--- src/rtl/serial_io_buffer.sv ---
// serial_io_buffer: RX and TX byte FIFOs between a processor port and a UART, plus a TX drain FSM.
// Optional feature: define SERIAL_DROP_COUNT_EN to add the saturating rx_drop_count_out counter.
module serial_io_buffer #(
  parameter int DEPTH = 8
) (
  input  logic       clock,
  input  logic       reset,
  input  logic [7:0] proc_data_in,
  input  logic       proc_wren_in,
  input  logic       proc_rden_in,
  output logic [7:0] proc_data_out,
  output logic       proc_valid_out,
  output logic       proc_ready_out,
  input  logic [7:0] uart_rx_data_in,
  input  logic       uart_rx_valid_in,
  output logic [7:0] uart_tx_data_out,
  output logic       uart_tx_start_out,
  input  logic       uart_tx_busy_in,
  output logic       rx_overflow_out
`ifdef SERIAL_DROP_COUNT_EN
  ,
  output logic [7:0] rx_drop_count_out
`endif
);

  localparam int AW = $clog2(DEPTH);
  localparam logic [AW:0] CNT_FULL = (AW+1)'(DEPTH);

  typedef enum logic [1:0] {IDLE, START, WAIT_BUSY, WAIT_DONE} tx_state_e;

  // RX FIFO: UART -> processor, first-word-fall-through
  logic [7:0]    rx_mem_q [DEPTH];
  logic [AW-1:0] rx_wr_ptr_q, rx_rd_ptr_q;
  logic [AW:0]   rx_cnt_q, rx_cnt_d;
  logic          rx_ovf_q;
  logic          rx_empty, rx_full, rx_push, rx_pop, rx_drop;

  assign rx_empty = (rx_cnt_q == '0);
  assign rx_full  = (rx_cnt_q == CNT_FULL);
  assign rx_pop   = proc_rden_in && !rx_empty;
  // A pop in the same cycle frees the slot a full FIFO needs for the push.
  assign rx_push  = uart_rx_valid_in && (!rx_full || rx_pop);
  assign rx_drop  = uart_rx_valid_in && !rx_push;

  always_comb begin
    rx_cnt_d = rx_cnt_q;
    if (rx_push && !rx_pop) begin
      rx_cnt_d = rx_cnt_q + 1'b1;
    end else if (!rx_push && rx_pop) begin
      rx_cnt_d = rx_cnt_q - 1'b1;
    end
  end

  always_ff @(posedge clock) begin
    if (reset) begin
      rx_wr_ptr_q <= '0;
      rx_rd_ptr_q <= '0;
      rx_cnt_q    <= '0;
      rx_ovf_q    <= 1'b0;
    end else begin
      if (rx_push) rx_wr_ptr_q <= rx_wr_ptr_q + 1'b1;
      if (rx_pop)  rx_rd_ptr_q <= rx_rd_ptr_q + 1'b1;
      rx_cnt_q <= rx_cnt_d;
      if (rx_drop) rx_ovf_q <= 1'b1;
    end
  end

  always_ff @(posedge clock) begin
    if (rx_push) rx_mem_q[rx_wr_ptr_q] <= uart_rx_data_in;
  end

  assign proc_data_out   = rx_mem_q[rx_rd_ptr_q];
  assign proc_valid_out  = !rx_empty;
  assign rx_overflow_out = rx_ovf_q;

  // TX FIFO: processor -> UART, drained by the FSM below
  logic [7:0]    tx_mem_q [DEPTH];
  logic [AW-1:0] tx_wr_ptr_q, tx_rd_ptr_q;
  logic [AW:0]   tx_cnt_q, tx_cnt_d;
  logic          tx_empty, tx_full, tx_push, tx_pop;

  assign tx_empty       = (tx_cnt_q == '0);
  assign tx_full        = (tx_cnt_q == CNT_FULL);
  assign tx_push        = proc_wren_in && !tx_full;
  assign proc_ready_out = !tx_full;

  always_comb begin
    tx_cnt_d = tx_cnt_q;
    if (tx_push && !tx_pop) begin
      tx_cnt_d = tx_cnt_q + 1'b1;
    end else if (!tx_push && tx_pop) begin
      tx_cnt_d = tx_cnt_q - 1'b1;
    end
  end

  always_ff @(posedge clock) begin
    if (reset) begin
      tx_wr_ptr_q <= '0;
      tx_rd_ptr_q <= '0;
      tx_cnt_q    <= '0;
    end else begin
      if (tx_push) tx_wr_ptr_q <= tx_wr_ptr_q + 1'b1;
      if (tx_pop)  tx_rd_ptr_q <= tx_rd_ptr_q + 1'b1;
      tx_cnt_q <= tx_cnt_d;
    end
  end

  always_ff @(posedge clock) begin
    if (tx_push) tx_mem_q[tx_wr_ptr_q] <= proc_data_in;
  end

  // TX drain FSM: the byte is latched on leaving IDLE and held until the next launch
  tx_state_e  state_q, state_d;
  logic [7:0] tx_data_q, tx_data_d;

  always_comb begin
    state_d           = state_q;
    tx_data_d         = tx_data_q;
    tx_pop            = 1'b0;
    uart_tx_start_out = 1'b0;
    case (state_q)
      IDLE: begin
        if (!tx_empty && !uart_tx_busy_in) begin
          state_d   = START;
          tx_data_d = tx_mem_q[tx_rd_ptr_q];
          tx_pop    = 1'b1;
        end
      end
      START: begin
        uart_tx_start_out = 1'b1;
        state_d           = WAIT_BUSY;
      end
      WAIT_BUSY: begin
        if (uart_tx_busy_in) state_d = WAIT_DONE;
      end
      WAIT_DONE: begin
        if (!uart_tx_busy_in) state_d = IDLE;
      end
      default: state_d = IDLE;
    endcase
  end

  always_ff @(posedge clock) begin
    if (reset) begin
      state_q   <= IDLE;
      tx_data_q <= 8'h00;
    end else begin
      state_q   <= state_d;
      tx_data_q <= tx_data_d;
    end
  end

  assign uart_tx_data_out = tx_data_q;

`ifdef SERIAL_DROP_COUNT_EN
  logic [7:0] drop_cnt_q;

  always_ff @(posedge clock) begin
    if (reset) begin
      drop_cnt_q <= 8'h00;
    end else if (rx_drop && drop_cnt_q != 8'hFF) begin
      drop_cnt_q <= drop_cnt_q + 8'h01;
    end
  end

  assign rx_drop_count_out = drop_cnt_q;
`endif

endmodule
--- config.mk ---
export PLATFORM = asap7
export DESIGN_NAME = serial_io_buffer
export DESIGN_NICKNAME = d
export VERILOG_FILES = /design/src/rtl/serial_io_buffer.sv
export SDC_FILE = /design/constraint.sdc
export NUM_CORES = 1
export LEC_CHECK = 0
export BUFFER_PORTS_ARGS = -buffer_cell BUFx4_ASAP7_75t_R
export CORE_MARGIN = 1.5
export CORE_UTILIZATION = 55
export CORNER = TC
export DETAILED_ROUTE_END_ITERATION = 8
export PLACE_DENSITY = 0.76
export SETUP_SLACK_MARGIN = 5.0
export SYNTH_ARGS = -nofsm -noshare
export SYNTH_HDL_FRONTEND = slang
export SYNTH_SLANG_ARGS = --single-unit
--- constraint.sdc ---
# times in ps, capacitances in fF
create_clock -name clock -period 995 [get_ports clock]
set_input_delay 99.5 -clock clock [delete_from_list [all_inputs] [get_ports clock]]
set_output_delay 99.5 -clock clock [all_outputs]
set_load 2 [all_outputs]
## After elaboration in Yosys (flattened, before gate mapping)

Memory sizes are Yosys's and may differ from the RTL's. A register that Yosys moved wholly into a read port is not among the register bits.
Index checks and enable logic that the tools add are counted.

- Add/subtract/negate cells: 8
- Equality and inequality tests: 8
- Muxes and demuxes: 17
- Reductions and logical operators: 26

Operator list:

| cell | count |
|---|---|
| 2-to-1 mux 4 bit | 4 |
| adder 3 x 1 -> 3 bit (second input constant) | 4 |
| logical AND 1 bit | 9 |
| zero test 1 bit | 9 |
| adder 4 x 1 -> 4 bit (second input constant) | 2 |
| equality test 4 bit (second input constant) | 2 |
| zero test 4 bit | 2 |
| one-hot mux 2 bit (4 select lines) | 1 |
| subtractor 4 x 1 -> 4 bit (second input constant) | 2 |
| 2-to-1 mux 1 bit | 7 |
| 2-to-1 mux 2 bit | 3 |
| 2-to-1 mux 3 bit | 2 |
| != test 2 bit (second input constant) | 3 |
| equality test 2 bit (second input constant) | 2 |
| nonzero test 2 bit | 2 |
| AND reduction 3 bit | 1 |
| equality test 2 x 1 -> 1 bit (second input constant) | 1 |
| zero test 2 bit | 1 |
| AND reduction 2 bit | 1 |
| logical OR 1 bit | 1 |

- Register bits: 23
- RAM bits: 128
- Input bits: 22
- Output and inout port bits: 20
- Logic and storage cells: 69
- Memories kept: 2

Memory list:

| memory | depth | width | read ports | clocked after Yosys merged registers in | wr ports | RTL line | text |
|---|---|---|---|---|---|---|---|
| rx_mem_q | 8 | 8 | 1 | 1 | 1 | 32 | `logic [7:0] rx_mem_q [DEPTH];` |
| tx_mem_q | 8 | 8 | 1 | 1 | 1 | 77 | `logic [7:0] tx_mem_q [DEPTH];` |

## Depth between registers and ports, before layout

Gate-level depths: netlist of the first run.

- Depth after elaboration: 9
- Gate-level depth with buffers: 13
- Depth with buffers taken out: 10

## Worst setup path before layout of the first run

No wires, ideal clock.

- Path kind: reg-to-reg
- Start point: register tx_cnt_q[1]
- End point: register tx_cnt_q[3]
- Library setup time: 21.6 ps
- Arrival: 353.7 ps
- Required time: 973.4 ps
- Setup slack: 619.7 ps
- Stages on the path, launching flop included: 13
- Buffers on the path: 2
- Clock period less this slack: 375.3 ps
- Path through: DFFHQNx1 AND4x2 OR3x1 BUFx2 BUFx2 NAND2x1 FAx1 INVx1 FAx1 INVx1 AND3x1 OR3x1 AOI21x1

- Longest elaborated chain between the ends: 8
- Elaborated cells on any way between the ends: 17
- Classes of those cells: add/sub (2); eq/ne (1); mux (4); reduce/logical (10)

RTL lines:

| what | RTL line | text |
|---|---|---|
| from (decl) | 79 | `logic [AW:0] tx_cnt_q, tx_cnt_d;` |
| from (signal assigned) | 104 | `tx_cnt_q <= tx_cnt_d;` |
| zero test 4 bit | 82 | `assign tx_empty = (tx_cnt_q == '0);` |
| zero test 1 bit | 123 | `if (!tx_empty && !uart_tx_busy_in) begin` |
| logical AND 1 bit | 123 |  |
| 2-to-1 mux 1 bit | 123 |  |
| 2-to-1 mux 1 bit | 121 | `case (state_q)` |
| zero test 1 bit | 89 | `if (tx_push && !tx_pop) begin` |
| logical AND 1 bit | 89 |  |
| 2-to-1 mux 4 bit or nonzero test 2 bit (tied branches) | -- |  |

Several ways; a longest one is shown, not always the timed one. The select of a mux whose other input is x is not followed.
A chain may end at the register's enable or synchronous reset.

==> results of run 1 <==
-- path summary, 6_finish.rpt --
kind,from,slack (ps),cells past startpoint,endpoint
min,proc_data_in[7],47,2,tx_mem_q[7][7]$_DFFE_PP_
max,register,398,5,proc_data_out[1]
min reg2reg,rx_rd_ptr_q[1]$_SDFFE_PP0P_,64,2,register
max reg2reg,tx_cnt_q[1]$_SDFFE_PP0P_,586,10,tx_cnt_q[3]$_SDFFE_PP0P_
-- power groups by stage --
stage | Combinational (mW) | Sequential (mW) | Clock, mW
final | 0.283 | 0.340 | 0.177
after global routing | 0.298 | 0.344 | 0.185
after CTS | 0.284 | 0.341 | 0.179
after detailed placement | 0.282 | 0.348 | 0
after global placement | 0.281 | 0.348 | 0
after floorplan | 0.255 | 0.340 | 0
-- routing by layer --
metal / wire [µm] / up-vias
M1: - / 2861
M2: 787 / 3756
M3: 909 / 301
M4: 144 / 24
M5: 29 / 0
M6: 0 / 0
M7: 0 / -
-- logic make-up after synthesis --
kind of cell / Yosys count
adders and majority gates: 3
and+or+nand+nor: 296
xor gates and xnor gates: 8
buffers and inverters: 153
DFF: 162
AOI/OAI and AO/OA: 238
-- registers in the layout, indices dropped and copies added (netlist names), named ones only --
register and flops:
tx_mem_q 64, rx_overflow_out 1, uart_tx_data_out 8, rx_cnt_q 4, rx_rd_ptr_q 3, tx_cnt_q 4, rx_mem_q 64, rx_wr_ptr_q 3
state_q 2, tx_wr_ptr_q 3, tx_rd_ptr_q 3
-- critical path, delay by kind of cell (launching register included) --
family / cells / cell delay [ps]
buffers and inverters: 2 / 138
and+or+nand+nor: 1 / 30
AOI/OAI and AO/OA: 2 / 92
DFF: 1 / 147
-- cell usage after synthesis (all sizes together) --
master,number,share of area [%]
AND5,4,0.74
XNOR2,5,0.73
DFFHQN,162,43
OR5,1,0.11
NAND3,2,0.41
NOR2,93,7.4
OR3,31,2.5
NOR3,2,0.29
AO221,1,0.13
NAND2,97,7.7
BUF,59,5.4
AO32,9,0.95
OAI21,11,1.2
OA21,45,4.2
INV,94,3.7
AOI22,1,0.13
AND2,22,1.7
AND4,15,1.4
XOR2,3,0.44
AO21,108,8.6
AND3,11,0.87
FA,3,0.55
OR4,6,0.55
OR2,12,0.98
OA211,61,6.4
AOI21,2,0.21
-- through the flow --
| stage | area (µm²) | cells |
|---|---|---|
| 2_1_floorplan | 111 | 860 |
| 3_5_place_dp | 112 | 948 |
| 6_report | 118 | 980 |
| 5_1_grt | 118 | 980 |
| 3_3_place_gp | 112 | 948 |
| 4_1_cts | 118 | 980 |
-- layout make-up --
| cell class | instances | area, µm² |
|---|---|---|
| Clock inverter | 14 | 2.58 |
| Multi-Input combinational cell | 545 | 53.2 |
| Timing Repair Buffer | 43 | 4.36 |
| Fill cell | 1000 | 80.5 |
| Tap cell | 104 | 3.03 |
| Sequential cell | 162 | 47.3 |
| Clock buffer | 18 | 3.57 |
| Inverter | 94 | 4.14 |
==> metrics list, run 1 <==
- The flow ran to the end, and the final reports show no timing, DRC or antenna violations.
- After legalization and detailed placement, the total HPWL measured 1230 µm.
* Seq/Total Area, Yosys: 42.7%
- Period Utilization, post-route: 60.0%
- Dominant combinational cell family by area after synthesis: simple AND/OR/NAND/NOR gates
* WS Path Type: reg -> out
* Overall power after layout: 800 µW
- Post-synthesis compound-gate area fraction: 21.8%
- The first global-routing pass estimated 3060 µm of wire.
- For this block, the via count after detailed routing is 6,942.
- The first routing iteration left 176 violations.
- Setup repair after global routing missed its margin: no
- Summing the areas of all fa, ha and maj instances in the mapped netlist gives 0.554% of the synthesized area.
* Power density normalized to cell area: 6770 mW/mm²
* CTS tree: done
* Placement-stage worst setup slack: 491 ps
- Die extent in y: 17.2 µm
- Total Wirelength: 1870 µm
- The worst setup path is launched from a register.
- Type of the worst min-delay path: in -> reg
- Latest clock arrival within the worst-skew pair: 85 ps
- Across the VDD grid, the largest voltage drop is 2.64 mV.
* Cts bufs inserted: 17
- Cell count after synthesis: 860
- Along the worst path, the maximum fanout reaches 33.
- After floorplanning, the core was sized to cover 199 µm².
- Of the total synthesized cell area, the portion taken by XOR and XNOR cells is 1.16%.
- Cell internal power was estimated by the tool at 538 µW.
- In this run switching power makes up 32.8% of total power.
- Crit-path cells: INVx1 > OA211x2 > OR3x1 > OA21x2 > BUFx4
- Portion of total power attributed to sequential cells: 42.5%
* # Post-CTS Setup Buffers: 0
* Number of top-level design ports: 42
- For this run, global-route usage on M3 was measured as 15.4%.
- Library cell used as clock root buffer: BUFx4_ASAP7_75t_R
- After detailed routing, the number of vias per cell comes to 7.08.
* Top library cells by usage in the layout, fill and taps aside: DFFHQNx1_ASAP7_75t_R, AO21x1_ASAP7_75t_R, NAND2x1_ASAP7_75t_R
- Flip-flop and latch count after synthesis: 162
- After detailed routing, the average wire length per cell comes to 1.91 µm.
- The clock drives 162 sinks.
- For the finished layout, the period the worst path requires is 597 ps.
- Area fraction in and, or, nand and nor cells after synthesis: 24.6%
* First drt pass iteration count: 3
- Die span in x: 17.2 µm
- The longest clock path from root to sink contains 2 buffers.
- Transition time at the pin with the least slew margin: 232 ps
* Total of buffers placed on input and output ports: 41
- CTS HTree Levels: 4
- At the end of the flow the core is filled with cells to 59.5%.
* Net count after synthesis: 885
* Number of rows in the core area: 52
* Area growth from synthesis to layout: 6.82%
- Summed over all layers, the global routing overflow is 0.
* Post-detailed-route DRC marker count: 0
* Post-detailed-route count of antenna-violating nets: 0
- Type of element capturing the critical path: output port
- Post-CTS repair changed the size of 0 cells.
- The number of endpoints with negative hold slack in the final report is 0.
* Number of slew-limit violations in the final report: 0
* Fmax: 1670 MHz
* Post-Synthesis Mean Instance Area: 0.129 µm²
* Total of endpoints with negative setup slack in the final report: 0
* Max-capacitance violation count: 0
* Max transition margin: 27.7%
- Antenna diode count: 0
* Die Area: 295 µm²
- The library cell used most frequently in the layout, excluding fill and tap cells, is DFFHQNx1_ASAP7_75t_R.
- Distinct cell type count after synthesis: 35
- For this design the static power due to leakage is 103 nW.
- Number of buffers inserted for hold repair after clock tree synthesis: 0
- Top Usage Layer GRT: M2
- Hold timing on the final database bottoms out at a slack of 47.1 ps.
* Clock slew seen by the registers of the worst setup and hold paths: 22 ps
- Starting utilization of the core area: 55.7%
* Cell at the slowest stage of the critical path: DFFHQNx1_ASAP7_75t_R
- The via count of the first global-routing pass came to 6,221.
- Global Route M2 Usage: 18.6%
* Final GP Congestion: 0.551
- Of the cells placed in the final design, the portion with a size suffix greater than 1 is 26.9%.
- Number of nets in the final layout: 888
- Relative contribution of the clock network to total power: 22.1%
* Data required time at the worst endpoint: 896 ps
- On the worst path, the slowest cell contributes a delay of 147 ps.
- Fin worst setup slack: 398 ps
* Cell Area, Synth: 111 µm²
- For the final routed database, the setup TNS stands at 0 ps.
* Worst endpoint data arrival time: 498 ps
* GRT Resource Usage Total: 7.74%
- Global routing used 2.18% of the available M4 tracks.
- Layout Skew: 6.43 ps
- Sw Pwr: 262 µW
- Yosys warns: 1
- The share of total power dissipated in combinational logic is 35.3%.
* Pin count of the biggest net entering global routing: 68
Note: power is estimated with default switching activity, not from simulation.
==> inputs of run 2 (changes only) <==
Clock period 995 ps to 560 ps, I/O delays scaled along.
==> run 2 against run 1 <==
Sequential share of layout area fell by 0.22 points. Core utilization is 0.33 points higher. Non-clock buffer count is 3 higher. Register-to-register slack worse by 430 ps. Routed wire length grew 1.9%. Total power is 82% higher. Largest power group unchanged.
==> metrics list, run 2 (synthesized netlist as in run 1, its figures left out) <==
- The die extent in y came to 17.2 µm (unchanged).
- The number of buffers inserted by post-CTS setup repair came to 0 (unchanged).
- The fraction of the core area covered by cells at the end of the flow came to 59.8% (+0.33 points).
* Average vias per placed instance: 7.10 (+0.20%)
- Max-capacitance violation count: 0 (unchanged)
* Antenna diode count: 0 (unchanged)
- The data arrival at the endpoint of the critical path came to 393 ps (-105 ps).
* Cell at the slowest stage of the critical path: OA211x2_ASAP7_75t_R
* Transition time at the pin with the least slew margin: 185 ps (-47.0 ps)
* Setup TNS: 0 ps (unchanged)
* Post-cts repair resize count: 0 (unchanged)
- Top library cells by usage in the layout, fill and taps aside: DFFHQNx1_ASAP7_75t_R, AO21x1_ASAP7_75t_R, NAND2x1_ASAP7_75t_R
- The leakage power total came to 105 nW (+1.6%).
- The total number of H-tree levels is 4 (unchanged).
- Share of layout cells above drive strength 1: 27.2% (+0.25 points)
* IR Drop Worst-Case VDD: 3.23 mV (+22%)
- The CTS sink count is 162 (unchanged).
- Critical Path Fanout Max: 41 (+24%)
- Total of endpoints with negative setup slack in the final report: 0 (unchanged)
- Maximum cell stage delay along the critical path: 57 ps (-90 ps)
- The clock edge transition at the registers on the reported setup and hold paths came to 18 ps (-4 ps).
- Number of top-level design ports: 42 (unchanged)
- The count of port buffers added during placement is 41 (unchanged).
* Total congestion overflow: 0 (unchanged)
* Total Wirelength: 1910 µm (+1.9%)
- First drt pass iteration count: 4 (+1)
- Setup repair after global routing left no endpoint under its margin.
- Period Utilization, post-route: 80.1%
* Fmax: 2230 MHz
- Final Hold Fails: 0 (unchanged)
* Vias in the first global route: 6,229 (+0.13%)
- The detailed router's first-iteration violation count is 127 (-28%).
- The total via count after detailed routing was 6,977 (+0.50%).
- Gate family responsible for the most delay along the worst path: buffers and inverters
- Most common cell after layout, fill and taps aside: DFFHQNx1_ASAP7_75t_R
- Min cycle time layout: 449 ps
- The final-layout worst hold slack came to 5.85 ps (-41.2 ps).
* First-pass GRT wire length: 3030 µm (-0.72%)
- Detailed-route wire length per cell: 1.94 µm (+1.6%)
- Power density normalized to cell area: 12,300 mW/mm² (+81%)
- Final GP Congestion: 0.539 (-2.2%)
* Library cell used as clock root buffer: BUFx4_ASAP7_75t_R
* Crit-path cells: BUFx3 > INVx1 > OA211x2 > AO21x1 > OA21x2 > BUFx4
- The final layout net count came to 891 (+0.34%).
- Compared with the post-synthesis result, the final layout area differs by 7.41%.
- Cts bufs inserted: 17 (unchanged)
- The row count is 52 (unchanged).
* Type of element capturing the critical path: output port
* Die Area: 295 µm² (unchanged)
- The count of buffer and inverter cells on the critical path was 3 (+1).
- The post-cts hold buffer count is 0 (unchanged).
* Result of the run: completed
- The x dimension of the die is 17.2 µm (unchanged).
* Post-detailed-route DRC marker count: 0 (unchanged)
* GRT Resource Usage Total: 7.83% (+0.085 points)
- The detailed placement HPWL was 1220 µm (-0.59%).
* Data required time at the worst endpoint: 504 ps (-391 ps)
- CTS tree: done
* Pin count of the biggest net entering global routing: 42 (-38%)
- Layout Skew: 6.99 ps (+0.560 ps)
- The number of antenna-violating nets in the routed design is 0 (unchanged).
- The number of filler instances in the final layout came to 975 (-2.5%).
- The initial core utilization was 55.7% (unchanged).
* Number of slew-limit violations in the final report: 0 (unchanged)
* Clock Tree Buf Depth: 2 (unchanged)
* Critical Path Source Type: register
* Total core area: 199 µm² (unchanged)
- The clock latency of the later-clocked register in the worst-skew pair came to 86 ps (about the same).
* WS Path Type: reg -> out
- The worst slew margin relative to its limit is 42.3% (+15 points).
- Type of the worst min-delay path: in -> reg
## run 2: cell types whose count changed in the layout (fill, tap and decap cells not counted)
cell | before | now
CKINVDCx5p33_ASAP7_75t_R | 1 | 2
BUFx2_ASAP7_75t_R | 0 | 2
BUFx3_ASAP7_75t_R | 2 | 4
CKINVDCx8_ASAP7_75t_R | 2 | 0
CKINVDCx10_ASAP7_75t_R | 1 | 0
INVx6_ASAP7_75t_R | 5 | 2
BUFx10_ASAP7_75t_R | 17 | 18
INVx8_ASAP7_75t_R | 4 | 0
BUFx24_ASAP7_75t_R | 0 | 3
INVx5_ASAP7_75t_R | 1 | 4
BUFx4f_ASAP7_75t_R | 0 | 1
## run 2: path summary, 6_finish.rpt
check | slack (ps) | start | end | cells after the start
max | 111 | register | proc_data_out[1] | 6
min | 6 | proc_data_in[7] | tx_mem_q[7][7]$_DFFE_PP_ | 2
max reg2reg | 155 | tx_cnt_q[1]$_SDFFE_PP0P_ | tx_cnt_q[3]$_SDFFE_PP0P_ | 10
min reg2reg | 65 | tx_mem_q[3][1]$_DFFE_PP_ | tx_mem_q[3][1]$_DFFE_PP_ | 2
## run 2: cell type report
type | instances | area [µm²] | share of cell area (%)
clock inverter | 8 | 1.28 | 1.08
sequential | 162 | 47.3 | 39.8
timing repair buffer | 46 | 4.61 | 3.88
multi-input combinational | 545 | 53.2 | 44.8
tap | 104 | 3.03 | 2.55
inverter | 94 | 4.14 | 3.49
clock buffer | 24 | 5.28 | 4.44
## run 2: metal layers
layer  part of all wire, %  GRT usage (%)  wire length, µm
M2                      40           17.7              772
M7                       0              0                0
M3                      50           16.1              955
M4                     7.9           2.42              150
M6                       0              0                0
M5                     1.5           1.71               29
## run 2: where the power goes
part | leakage, nW | total [mW] | internal, mW | switching, mW
Sequential | 36.2 | 0.615 | 0.522 | 0.0936
Clock | 9.10 | 0.350 | 0.207 | 0.143
Combinational | 59.3 | 0.491 | 0.281 | 0.210
Total | 105 | 1.46 | 1.01 | 0.447
## run 2: worst reg2reg max path, delay by kind of cell, from the launching register on
family                   cells  stage delay (ps)
buffers and inverters        2               42
adder cells (fa/ha/maj)      2               48
AO/OA/AOI/OAI                1               13
flip-flops                   1               72
AND/OR/NAND/NOR              5              216
## run 2: through the flow
stage	std cells	cell area, µm²	power (mW)	setup slack, ps
after detailed placement	950	112	1.12	153
final	983	119	1.46	111
after global routing	983	119	1.50	92.0
after CTS	982	119	1.46	112
after global placement	950	112	1.11	158
after floorplan	860	111	1.06	185
